<file path="src/rtl/seq_divider.sv">
// seq_divider: multi-cycle unsigned restoring divider.
// One subtract (P + ~B + 1) per clock, MSB of the dividend first, WIDTH steps.
// Optional feature macro: DIV_ZERO_CHECK_EN. When it is defined, a zero divisor
// takes a one-cycle short path and raises DivByZero. When it is not defined,
// DivByZero is tied low.
module seq_divider #(
  parameter int WIDTH = 4
) (
  input  logic             Clk,
  input  logic             Rst_n,
  input  logic             Start,
  input  logic [WIDTH-1:0] A,
  input  logic [WIDTH-1:0] B,
  output logic [WIDTH-1:0] Quotient,
  output logic [WIDTH-1:0] Remainder,
  output logic             Busy,
  output logic             Done,
  output logic             DivByZero
);

  localparam int CW = (WIDTH > 2) ? $clog2(WIDTH) : 1;

  typedef enum logic [1:0] {S_IDLE, S_CALC, S_DONE} state_t;

  state_t           r_state, w_state_nxt;
  logic [CW-1:0]    r_cnt;
  // r_a shifts dividend bits out of the top and quotient bits in at the bottom.
  logic [WIDTH-1:0] r_a;
  logic [WIDTH-1:0] r_b;
  logic [WIDTH-1:0] r_p;
  logic [WIDTH-1:0] r_quot, r_rem;
  logic             r_busy, r_done;

  logic             w_accept, w_step, w_last;
  logic [WIDTH:0]   w_p_sh, w_d;
  logic [WIDTH-1:0] w_p_nxt;
  logic             w_qbit;
`ifdef DIV_ZERO_CHECK_EN
  logic             w_zero_path;
  logic             r_dbz;
`endif

  // One restoring step. A set top bit of D means a borrow, so P is kept.
  // After a restore P < B, so the next partial remainder always fits in WIDTH bits.
  assign w_p_sh  = {r_p, r_a[WIDTH-1]};
  assign w_d     = w_p_sh + ~{1'b0, r_b} + {{WIDTH{1'b0}}, 1'b1};
  assign w_qbit  = ~w_d[WIDTH];
  assign w_p_nxt = w_qbit ? w_d[WIDTH-1:0] : w_p_sh[WIDTH-1:0];

  // State register.
  always_ff @(posedge Clk or negedge Rst_n) begin
    if (!Rst_n) r_state <= S_IDLE;
    else        r_state <= w_state_nxt;
  end

  // Next-state logic and per-cycle control strobes.
  always_comb begin
    w_state_nxt = r_state;
    w_accept    = 1'b0;
    w_step      = 1'b0;
    w_last      = 1'b0;
`ifdef DIV_ZERO_CHECK_EN
    w_zero_path = 1'b0;
`endif
    case (r_state)
      S_IDLE: begin
        if (Start) begin
          w_accept    = 1'b1;
          w_state_nxt = S_CALC;
`ifdef DIV_ZERO_CHECK_EN
          if (B == '0) begin
            w_zero_path = 1'b1;
            w_state_nxt = S_DONE;
          end
`endif
        end
      end
      S_CALC: begin
        w_step = 1'b1;
        if (r_cnt == CW'(WIDTH - 1)) begin
          w_last      = 1'b1;
          w_state_nxt = S_DONE;
        end
      end
      S_DONE:  w_state_nxt = S_IDLE;
      default: w_state_nxt = S_IDLE;
    endcase
  end

  // Operand latch and iteration datapath.
  always_ff @(posedge Clk or negedge Rst_n) begin
    if (!Rst_n) begin
      r_a   <= '0;
      r_b   <= '0;
      r_p   <= '0;
      r_cnt <= '0;
    end else if (w_accept) begin
      r_a   <= A;
      r_b   <= B;
      r_p   <= '0;
      r_cnt <= '0;
    end else if (w_step) begin
      r_a   <= {r_a[WIDTH-2:0], w_qbit};
      r_p   <= w_p_nxt;
      r_cnt <= r_cnt + CW'(1);
    end
  end

  // Registered status flags, derived from where the FSM is heading.
  always_ff @(posedge Clk or negedge Rst_n) begin
    if (!Rst_n) begin
      r_busy <= 1'b0;
      r_done <= 1'b0;
    end else begin
      r_busy <= (w_state_nxt == S_CALC);
      r_done <= (w_state_nxt == S_DONE);
    end
  end

  // Result registers: hold until the next accepted request reloads them.
  always_ff @(posedge Clk or negedge Rst_n) begin
    if (!Rst_n) begin
      r_quot <= '0;
      r_rem  <= '0;
    end else if (w_last) begin
      r_quot <= {r_a[WIDTH-2:0], w_qbit};
      r_rem  <= w_p_nxt;
    end
`ifdef DIV_ZERO_CHECK_EN
    else if (w_zero_path) begin
      r_quot <= '1;
      r_rem  <= A;
    end
`endif
  end

`ifdef DIV_ZERO_CHECK_EN
  // Divide-by-zero flag: set by the short path, cleared by a nonzero accept.
  always_ff @(posedge Clk or negedge Rst_n) begin
    if (!Rst_n)        r_dbz <= 1'b0;
    else if (w_accept) r_dbz <= w_zero_path;
  end
  assign DivByZero = r_dbz;
`else
  assign DivByZero = 1'b0;
`endif

  assign Quotient  = r_quot;
  assign Remainder = r_rem;
  assign Busy      = r_busy;
  assign Done      = r_done;

endmodule

</file>
<file path="config.mk">
export PLATFORM = asap7
export DESIGN_NAME = seq_divider
export DESIGN_NICKNAME = d
export VERILOG_FILES = /design/src/rtl/seq_divider.sv
export SDC_FILE = /design/constraint.sdc
export NUM_CORES = 1
export LEC_CHECK = 0
export BUFFER_PORTS_ARGS = -buffer_cell BUFx2_ASAP7_75t_R
export CAP_MARGIN = 10
export CORE_MARGIN = 0.5
export CORE_UTILIZATION = 38
export CORNER = BC
export DETAILED_ROUTE_END_ITERATION = 16
export GPL_TIMING_DRIVEN = 0
export SKIP_LAST_GASP = 1
export SYNTH_ARGS = -nofsm -noshare
export SYNTH_HDL_FRONTEND = slang
export SYNTH_SLANG_ARGS = --single-unit
</file>
<file path="constraint.sdc">
# times in ps, capacitances in fF
create_clock -name Clk -period 470 [get_ports Clk]
set_input_delay 70.5 -clock Clk [delete_from_list [all_inputs] [get_ports Clk]]
set_output_delay 70.5 -clock Clk [all_outputs]
set_load 3 [all_outputs]
</file>
==> metrics.txt, run 1 <==
status finished clean; # DRC 0; H-Tree Depth 1; sequential power share 0.312; vias in the first global route 1238; post-synthesis instance total 132; leakage 10.7 nW; Cell Pwr Density 22100 mW/mm^2; commonest non-fill, non-tap cell in the layout BUFx2; syn_area_per_cell 0.148 sq um; clock latency on the worst-skew pair 37 ps; row cnt 26; IO Pins 22; CTS tree done; critical path arrival 268 ps; Fin Setup TNS 0 ps; measured slew at the worst slew-check pin 81.2 ps; CTS buffer count 3; crit-path max FO 6; Die Y 8.17 um; RSZ-0062 raised after global routing no; total wire length 316 um; Post-Syn Area 19.5 sq um; reg2reg path depth 8; Net Sw Power 0.000217 W; share of cells above drive strength 1 0.352; yosys synthesis warning count 1; number of max-cap violations 0; switch share 0.412; Async SR Flop Fraction 1.00; post-synthesis sequential area ratio 0.466; initial core utilization 0.393; Iter 0 DRT Violations 23; Pre-Repair DR Iteration Count 2; final net count roughly 190; first-pass GRT wire length 553 um; worst min-delay path category input port to async pin; Area Overhead vs Synth 21.9%; total power 0.000525 W; crit path launch type flop; max-slew violation count 0; #FFs+latches synth 24; Global Route Usage Sum 0.0650; Detail Placement HPWL 238 um; Critical Path End Type flop; Pint 0.000309 W; Post-DRT Antenna Nets 0; clock power share 0.067; relative slew slack 0.746; endpoints failing setup 0; diode count 0; CORE AREA 49.7 sq um; Final min period 244 ps; PortBufs 20; R2R Path Start r_b[0]$_DFFE_PN0P_; Comb power frac 0.621; cts repair resizes 0; VDD IR max 3.30 mV; total clock sinks 24; clk slew on worst S/H paths 31 ps; final period utilization 0.519; RR Endpoint r_p[2]$_DFFE_PN0P_; pin count of the biggest net entering global routing 25; clock skew 3.17 ps; post-CTS setup buffers 0; distinct cell type count after synthesis 33; GP Congestion 0.493; Worst EP required slightly below 500 ps; global route total overflow 0; critical path type flop to flop; post-DR vias/cell approximately 5.4; Max clock buf depth 2; chip width 8.17 um; r2r setup slk 226 ps; most frequent cells in the layout BUFx2, DFFASRHQNx1, TIEHIx1; Die Footprint between 60 and 70 sq um; root buf cell BUFx2; Vias 1254; Final Hold Viols 0; # hold bufs at CTS 0; DR WL/cell 1.37 um; Max Clock Freq 4100 MHz; ys flop type DFFASRHQNx1
power by group through the flow:
| stage | Combinational [W] | Sequential, W | Clock, W |
|---|---|---|---|
| floorplan | 0.000285 | 0.000164 | 0 |
| global placement | 0.000323 | 0.000166 | 0 |
| detailed placement | 0.000327 | 0.000167 | 0 |
| CTS | 0.000328 | 0.000164 | 0.0000362 |
| global route | 0.000342 | 0.000166 | 0.0000376 |
| finish | 0.000326 | 0.000164 | 0.0000350 |
cell type report:
| class | count | area (sq um) |
|---|---|---|
| buffer | 7 | 0.729 |
| clock buffer | 3 | 0.219 |
| clock inverter | 1 | 0.0729 |
| fill | 291 | 25.9 |
| inverter | 25 | 1.15 |
| multi-input combinational | 74 | 8.46 |
| sequential | 24 | 9.10 |
| tap | 52 | 1.52 |
| tie | 25 | 1.09 |
| timing repair buffer | 20 | 1.46 |
how the worst max path moves through the flow:
| stage | start | to | slack (ps) | cells after the start |
|---|---|---|---|---|
| floorplan | r_b[0]$_DFFE_PN0P_ | r_p[0]$_DFFE_PN0P_ | 244 | 8 |
| global placement | r_b[0]$_DFFE_PN0P_ | r_p[2]$_DFFE_PN0P_ | 234 | 8 |
| detailed placement | r_b[0]$_DFFE_PN0P_ | r_p[2]$_DFFE_PN0P_ | 231 | 8 |
| CTS | r_b[0]$_DFFE_PN0P_ | r_p[2]$_DFFE_PN0P_ | 224 | 8 |
| global route | r_b[0]$_DFFE_PN0P_ | r_p[2]$_DFFE_PN0P_ | 217 | 8 |
| finish | r_b[0]$_DFFE_PN0P_ | r_p[2]$_DFFE_PN0P_ | 226 | 8 |
synth_stat cells (2+ instances only):
cell type,number,area share
AO21x2,2,0.010
AND2x2,6,0.027
OA21x2,7,0.037
AND3x1,6,0.027
OR3x2,2,0.010
FAx1,2,0.021
NOR2x1,7,0.031
DFFASRHQNx1,24,0.47
NAND2x1,3,0.013
AO31x2,5,0.060
OR4x1,3,0.016
AO32x1,4,0.024
AO21x1,11,0.049
OR2x2,2,0.0090
AOI211x1,2,0.018
BUFx2,4,0.015
INVx2,2,0.0060
AND4x1,2,0.010
BUFx6f,3,0.022
INVx1,22,0.049
kinds of logic (layout without fill, tap and decap cells):
group / Yosys count / after routing / synth area share
compound gates: 37 / 37 / 0.238
xor+xnor: 2 / 2 / 0.0164
flops: 24 / 24 / 0.466
simple gates: 33 / 33 / 0.158
fa+ha+maj: 2 / 2 / 0.0209
buf+inv: 32 / 56 / 0.0963
other cells: 2 / 25 / 0.00448
through the flow:
| stage | hold slack [ps] | cell area (sq um) | setup slack [ps] | std cells | util |
|---|---|---|---|---|---|
| finish | 38.5 | 23.8 | 226 | 231 | 0.479 |
| global route | 39.7 | 23.8 | 217 | 231 | 0.479 |
| CTS | 39.2 | 23.8 | 224 | 231 | 0.479 |
| detailed placement | 43.8 | 23.5 | 231 | 227 | 0.473 |
| global placement | 43.6 | 23.5 | 234 | 227 | 0.473 |
| floorplan | 41.8 | 20.5 | 244 | 155 | - |
critical path, cell delays in order, from the launching register on:
cell and delay, ps:
DFFASRHQNx1 53, INVx1 15, AND2x2 18, FAx1 22, AND2x2 22, AO221x2 31
NAND3x1 27, AO21x1 23, AO32x1 19
sequential cells by signal, indices dropped and copies added (netlist names):
signal     count
r_a            4
Done           1
r_p            4
Quotient       4
r_cnt          2
r_state        1
Remainder      4
r_b            4
metal layers:
| metal | share of wire | up-vias | wire, um | GRT usage |
|---|---|---|---|---|
| M1 | - | 503 | - | - |
| M2 | 0.43 | 690 | 135 | 0.147 |
| M3 | 0.49 | 46 | 155 | 0.127 |
| M4 | 0.041 | 15 | 13 | 0.0137 |
| M5 | 0.038 | 0 | 12 | 0.0312 |
| M6 | 0 | 0 | 0 | 0 |
| M7 | 0 | - | 0 | 0 |
(Power assumes the default switching activity.)
==> run 2, diff against run 1 <==
==> constraint.sdc (replaced) <==
# times in ps, capacitances in fF
create_clock -name Clk -period 210 [get_ports Clk]
set_input_delay 31.5 -clock Clk [delete_from_list [all_inputs] [get_ports Clk]]
set_output_delay 31.5 -clock Clk [all_outputs]
set_load 3 [all_outputs]
==> run 2 against run 1 <==
Effect of this change:
- the flow now finishes with violations (setup timing)
- critical path type unchanged
- final cell count is 1.7% higher
- critical path depth stayed put
- cell area is 2.0% higher
- die area stayed put
- sequential cell count stayed put
- highest routed layer unchanged
- clock power is 120% higher
- critical endpoint is now r_p[0]$_DFFE_PN0P_
- worst hold slack worse by 36 ps
- fmax is 5.1% higher
==> metrics.txt, run 2 (synthesis results as in run 1) <==
CTS buffer count 3; RSZ-0062 raised after global routing yes; Final Hold Viols 0; Hold WS 2.75 ps; Area Overhead vs Synth 24.3%; CORE AREA 49.7 sq um; clk slew on worst S/H paths 32 ps; switch share 0.411; row cnt 26; clock power share 0.065; Max Clock Freq ~4300 MHz; clock skew 3.79 ps; Pre-Repair DR Iteration Count 2; IO Pins 22; leakage 11.1 nW; total wire length between 300 and 400 um; share of cells above drive strength 1 0.372; DR WL/cell about 1.3 um; PortBufs 20; clock latency on the worst-skew pair around 38 ps; worst min-delay path category input port to flop; failing checks setup timing; Detail Placement HPWL 235 um; R2R Path Start r_b[0]$_DFFE_PN0P_; CTS tree done; Critical Path End Type flop; Final Worst Setup Slack -22.1 ps; Placed Area roughly 24 sq um; Global Route Usage Sum 0.0619; root buf cell BUFx2; initial core utilization 0.393; Setup crit start r_b[0]$_DFFE_PN0P_; max-slew violation count 0; Vias 1265; Cell Pwr Density 49500 mW/mm^2; total clock sinks 24; Iter 0 DRT Violations 37; Net Sw Power 0.000494 W; total power 0.00120 W; most frequent cells in the layout BUFx2, DFFASRHQNx1, TIEHIx1; chip width 8.17 um; # DRC 0; Die Footprint 66.7 sq um; post-DR vias/cell 5.38; Die Y 8.17 um; number of max-cap violations 0; measured slew at the worst slew-check pin 79.4 ps; relative slew slack 0.752; diode count 0; Worst EP required 246 ps; global route total overflow 0; pin count of the biggest net entering global routing 25; first-pass GRT wire length 522 um; GP Congestion 0.489; crit-path max FO 6; crit path launch type flop; Pint 0.000707 W; critical path arrival ~270 ps; status complete, but fails checks; vias in the first global route 1166; hold path start B[1]; final period utilization 1.11; design area 24.3 sq um; Comb power frac 0.630; Post-DRT Antenna Nets 0; Max clock buf depth 2; VDD IR max 7.38 mV; commonest non-fill, non-tap cell in the layout BUFx2; critical path type flop to flop; endpoints failing setup 10; sequential power share 0.305; final net count 197; H-Tree Depth 1; final core occ 0.489; Final min period 232 ps
## run 2: path summary, 6_finish.rpt
| kind | end | slack, ps | cells past startpoint |
|---|---|---|---|
| worst min register to register | Remainder[1]$_DFFE_PN0P_ | 45 | 1 |
| worst max-delay path | r_p[0]$_DFFE_PN0P_ | -22 | 8 |
| worst min-delay path | r_b[1]$_DFFE_PN0P_ | 3 | 2 |
| min in group asynchronous | r_cnt[0]$_DFFE_PN0P_ | 10 | 2 |
| worst max register to register | r_p[0]$_DFFE_PN0P_ | -22 | 8 |
| max in group asynchronous | r_p[2]$_DFFE_PN0P_ | 178 | 2 |
## run 2: metrics by stage
stage	setup slack [ps]	TNS, ps	cells
2_1_floorplan	-16.2	-109	155
3_3_place_gp	-26.0	-204	227
3_5_place_dp	-27.8	-216	227
4_1_cts	-22.6	-158	233
5_1_grt	-28.1	-218	235
6_report	-22.1	-154	235
## run 2: what timing repair did
action,in CTS,in global routing
setup buffers,2,1
resized for setup,1,0
endpoints found under the setup margin,10,10
hold buffers,0,1
endpoints found under the hold margin,0,3
## run 2: power groups by stage
| stage | logic, W | registers (W) | clock network (W) |
|---|---|---|---|
| floorplan | 0.000639 | 0.000366 | 0 |
| global placement | 0.000723 | 0.000373 | 0 |
| detailed placement | 0.000730 | 0.000374 | 0 |
| CTS | 0.000754 | 0.000367 | 0.0000799 |
| global route | 0.000791 | 0.000371 | 0.0000847 |
| finish | 0.000757 | 0.000366 | 0.0000783 |
## run 2: cell type report
type / count / area, sq um
Tie cell: 25 / 1.09
Fill cell: 273 / 25.4
Inverter: 25 / 1.15
Timing Repair Buffer: 24 / 1.79
Clock buffer: 3 / 0.219
Buffer: 7 / 0.729
Multi-Input combinational cell: 74 / 8.59
Clock inverter: 1 / 0.0729
Sequential cell: 24 / 9.10
Tap cell: 52 / 1.52
## run 2: metal layers
layer	vias up	wire (um)	GRT usage
M7	-	0	0
M6	0	0	0
M5	0	10	0.0260
M4	16	18	0.0131
M3	60	150	0.118
M2	679	132	0.147
M1	510	-	-
## run 2: critical path, cell delays in order (launching register included)
cell         delay, ps
DFFASRHQNx1         48
INVx1               11
AND2x2              17
FAx1                22
OR2x2               24
AO221x2             31
AND3x2              22
OR4x1               31
AO32x1              24
==> run 3, diff against run 2 <==
==> constraint.sdc (replaced) <==
# times in ps, capacitances in fF
create_clock -name Clk -period 200 [get_ports Clk]
set_input_delay 30 -clock Clk [delete_from_list [all_inputs] [get_ports Clk]]
set_output_delay 30 -clock Clk [all_outputs]
set_load 3 [all_outputs]
==> run 3 against run 2 <==
Effect of this change:
- via count rose by 0.95%
- the run still ends with setup timing unresolved
- die area unchanged
- register-to-register slack got worse by 10 ps
- highest routed layer unchanged
==> metrics.txt, run 3 (synthesis results as in run 1) <==
status complete, but fails checks; failing checks setup timing; CORE AREA between 40 and 50 sq um; H-Tree Depth 1; vias in the first global route 1169; CTS tree done; first-pass GRT wire length 523 um; clock skew between 4 and 5 ps; worst min-delay path category input port to flop; leakage 11.2 nW; root buf cell BUFx2; reg2reg path depth 8; Vias about 1300; Cell Pwr Density 51600 mW/mm^2; Die Y 8.17 um; initial core utilization 0.393; most frequent cells in the layout BUFx2, DFFASRHQNx1, TIEHIx1; critical path arrival 268 ps; Die Footprint 66.7 sq um; relative slew slack 0.757; CTS buffer count 3; global route total overflow 0; total power 0.00126 W; RR Endpoint r_p[0]$_DFFE_PN0P_; row cnt 26; Post-DRT Antenna Nets 0; Pre-Repair DR Iteration Count 2; pin count of the biggest net entering global routing 25; Multi-input gate area about 8.6 sq um; clock latency on the worst-skew pair approximately 38 ps; Worst EP required approximately 240 ps; Fillers 272; Global Route Usage Sum 0.0620; Detail Placement HPWL about 240 um; GP Congestion 0.489; IO Pins 22; sequential power share 0.304; number of max-cap violations 0; Final min period 232 ps; chip width 8.17 um; final net count 200; measured slew at the worst slew-check pin 77.8 ps; Max clock buf depth 2; Hold EP r_b[0]$_DFFE_PN0P_; Area Overhead vs Synth 25.4%; total wire length 317 um; share of cells above drive strength 1 0.382; R2R Path Start r_b[0]$_DFFE_PN0P_; max-slew violation count 0; crit path launch type flop; Min-Delay Path Depth 2; total clock sinks 24; post-DR vias/cell roughly 5.4; Final Worst Setup Slack -32.1 ps; diode count 0; design area 24.5 sq um; commonest non-fill, non-tap cell in the layout BUFx2; Critical Path End Type flop; critical path type flop to flop; Final Hold Viols 0; Pint about 0.00074 W; Iter 0 DRT Violations 38; hold path start B[0]; endpoints failing setup 10; Net Sw Power 0.000519 W; switch share 0.411; RSZ-0062 raised after global routing yes; DR WL/cell 1.33 um; final period utilization 1.16; Max Clock Freq 4310 MHz; # DRC 0; register area ~9.1 sq um; crit-path max FO 6; clk slew on worst S/H paths ~30 ps; pre-CTS setup slack -37.8 ps; r2r setup slk -32 ps; VDD IR max 7.76 mV; Comb power frac 0.631; clock power share 0.065; Placed Area 23.5 sq um; PortBufs 20
[run 3: changes by cell type in the layout (fill, tap and decap cells not counted), sizes merged]
cell  before  now
BUF       34   37
[run 3: worst max-delay path by stage]
stage	from	to	cells past startpoint	slack, ps
finish	r_b[0]$_DFFE_PN0P_	r_p[0]$_DFFE_PN0P_	8	-32
global route	r_b[0]$_DFFE_PN0P_	r_p[0]$_DFFE_PN0P_	8	-38
CTS	r_b[0]$_DFFE_PN0P_	r_p[0]$_DFFE_PN0P_	8	-33
detailed placement	r_b[0]$_DFFE_PN0P_	r_p[2]$_DFFE_PN0P_	8	-38
global placement	r_b[0]$_DFFE_PN0P_	r_p[2]$_DFFE_PN0P_	8	-36
floorplan	r_b[0]$_DFFE_PN0P_	r_p[0]$_DFFE_PN0P_	8	-26
[run 3: repair_timing]
| item | CTS | global route |
|---|---|---|
| hold buffers | 1 | 3 |
| hold endpoints to repair | 5 | 3 |
| setup buffers | 2 | 1 |
| setup endpoints to repair | 10 | 10 |
| gates resized for setup | 1 | 0 |
[run 3: worst max-delay path, stage by stage (launching register included)]
cell and delay [ps]:
DFFASRHQNx1 48, INVx1 11, AND2x2 17, FAx1 22, OR2x2 24, AO221x2 31
AND3x2 22, OR4x1 31, AO32x1 24
[run 3: per-layer routing]
| layer | GRT usage | routed length [um] |
|---|---|---|
| M2 | 0.148 | 130 |
| M3 | 0.118 | 156 |
| M4 | 0.0131 | 20 |
| M5 | 0.0260 | 10 |
| M6 | 0 | 0 |
| M7 | 0 | 0 |
[run 3: cell type report]
cell class                 count  share of cell area
sequential                    24               0.372
multi-input combinational     74               0.351
timing repair buffer          27              0.0822
tap                           52              0.0619
inverter                      25              0.0471
tie                           25              0.0447
buffer                         7              0.0298
clock buffer                   3             0.00893
clock inverter                 1             0.00298
[run 3: power by group through the flow]
stage / Sequential, W / Clock [W] / Combinational (W)
after floorplan: 0.000384 / 0 / 0.000671
after global placement: 0.000391 / 0 / 0.000759
after detailed placement: 0.000393 / 0 / 0.000766
after CTS: 0.000385 / 0.0000839 / 0.000792
after global routing: 0.000390 / 0.0000889 / 0.000832
final: 0.000384 / 0.0000817 / 0.000797
[run 3: stage by stage]
step | utilization | instances | setup TNS [ps] | hold slack (ps)
floorplan | - | 155 | -209 | 13.1
global placement | 0.473 | 227 | -304 | 43.6
detailed placement | 0.473 | 227 | -316 | 44.7
CTS | 0.487 | 234 | -258 | 0.714
global route | 0.493 | 238 | -318 | 0.240
finish | 0.493 | 238 | -255 | 2.25
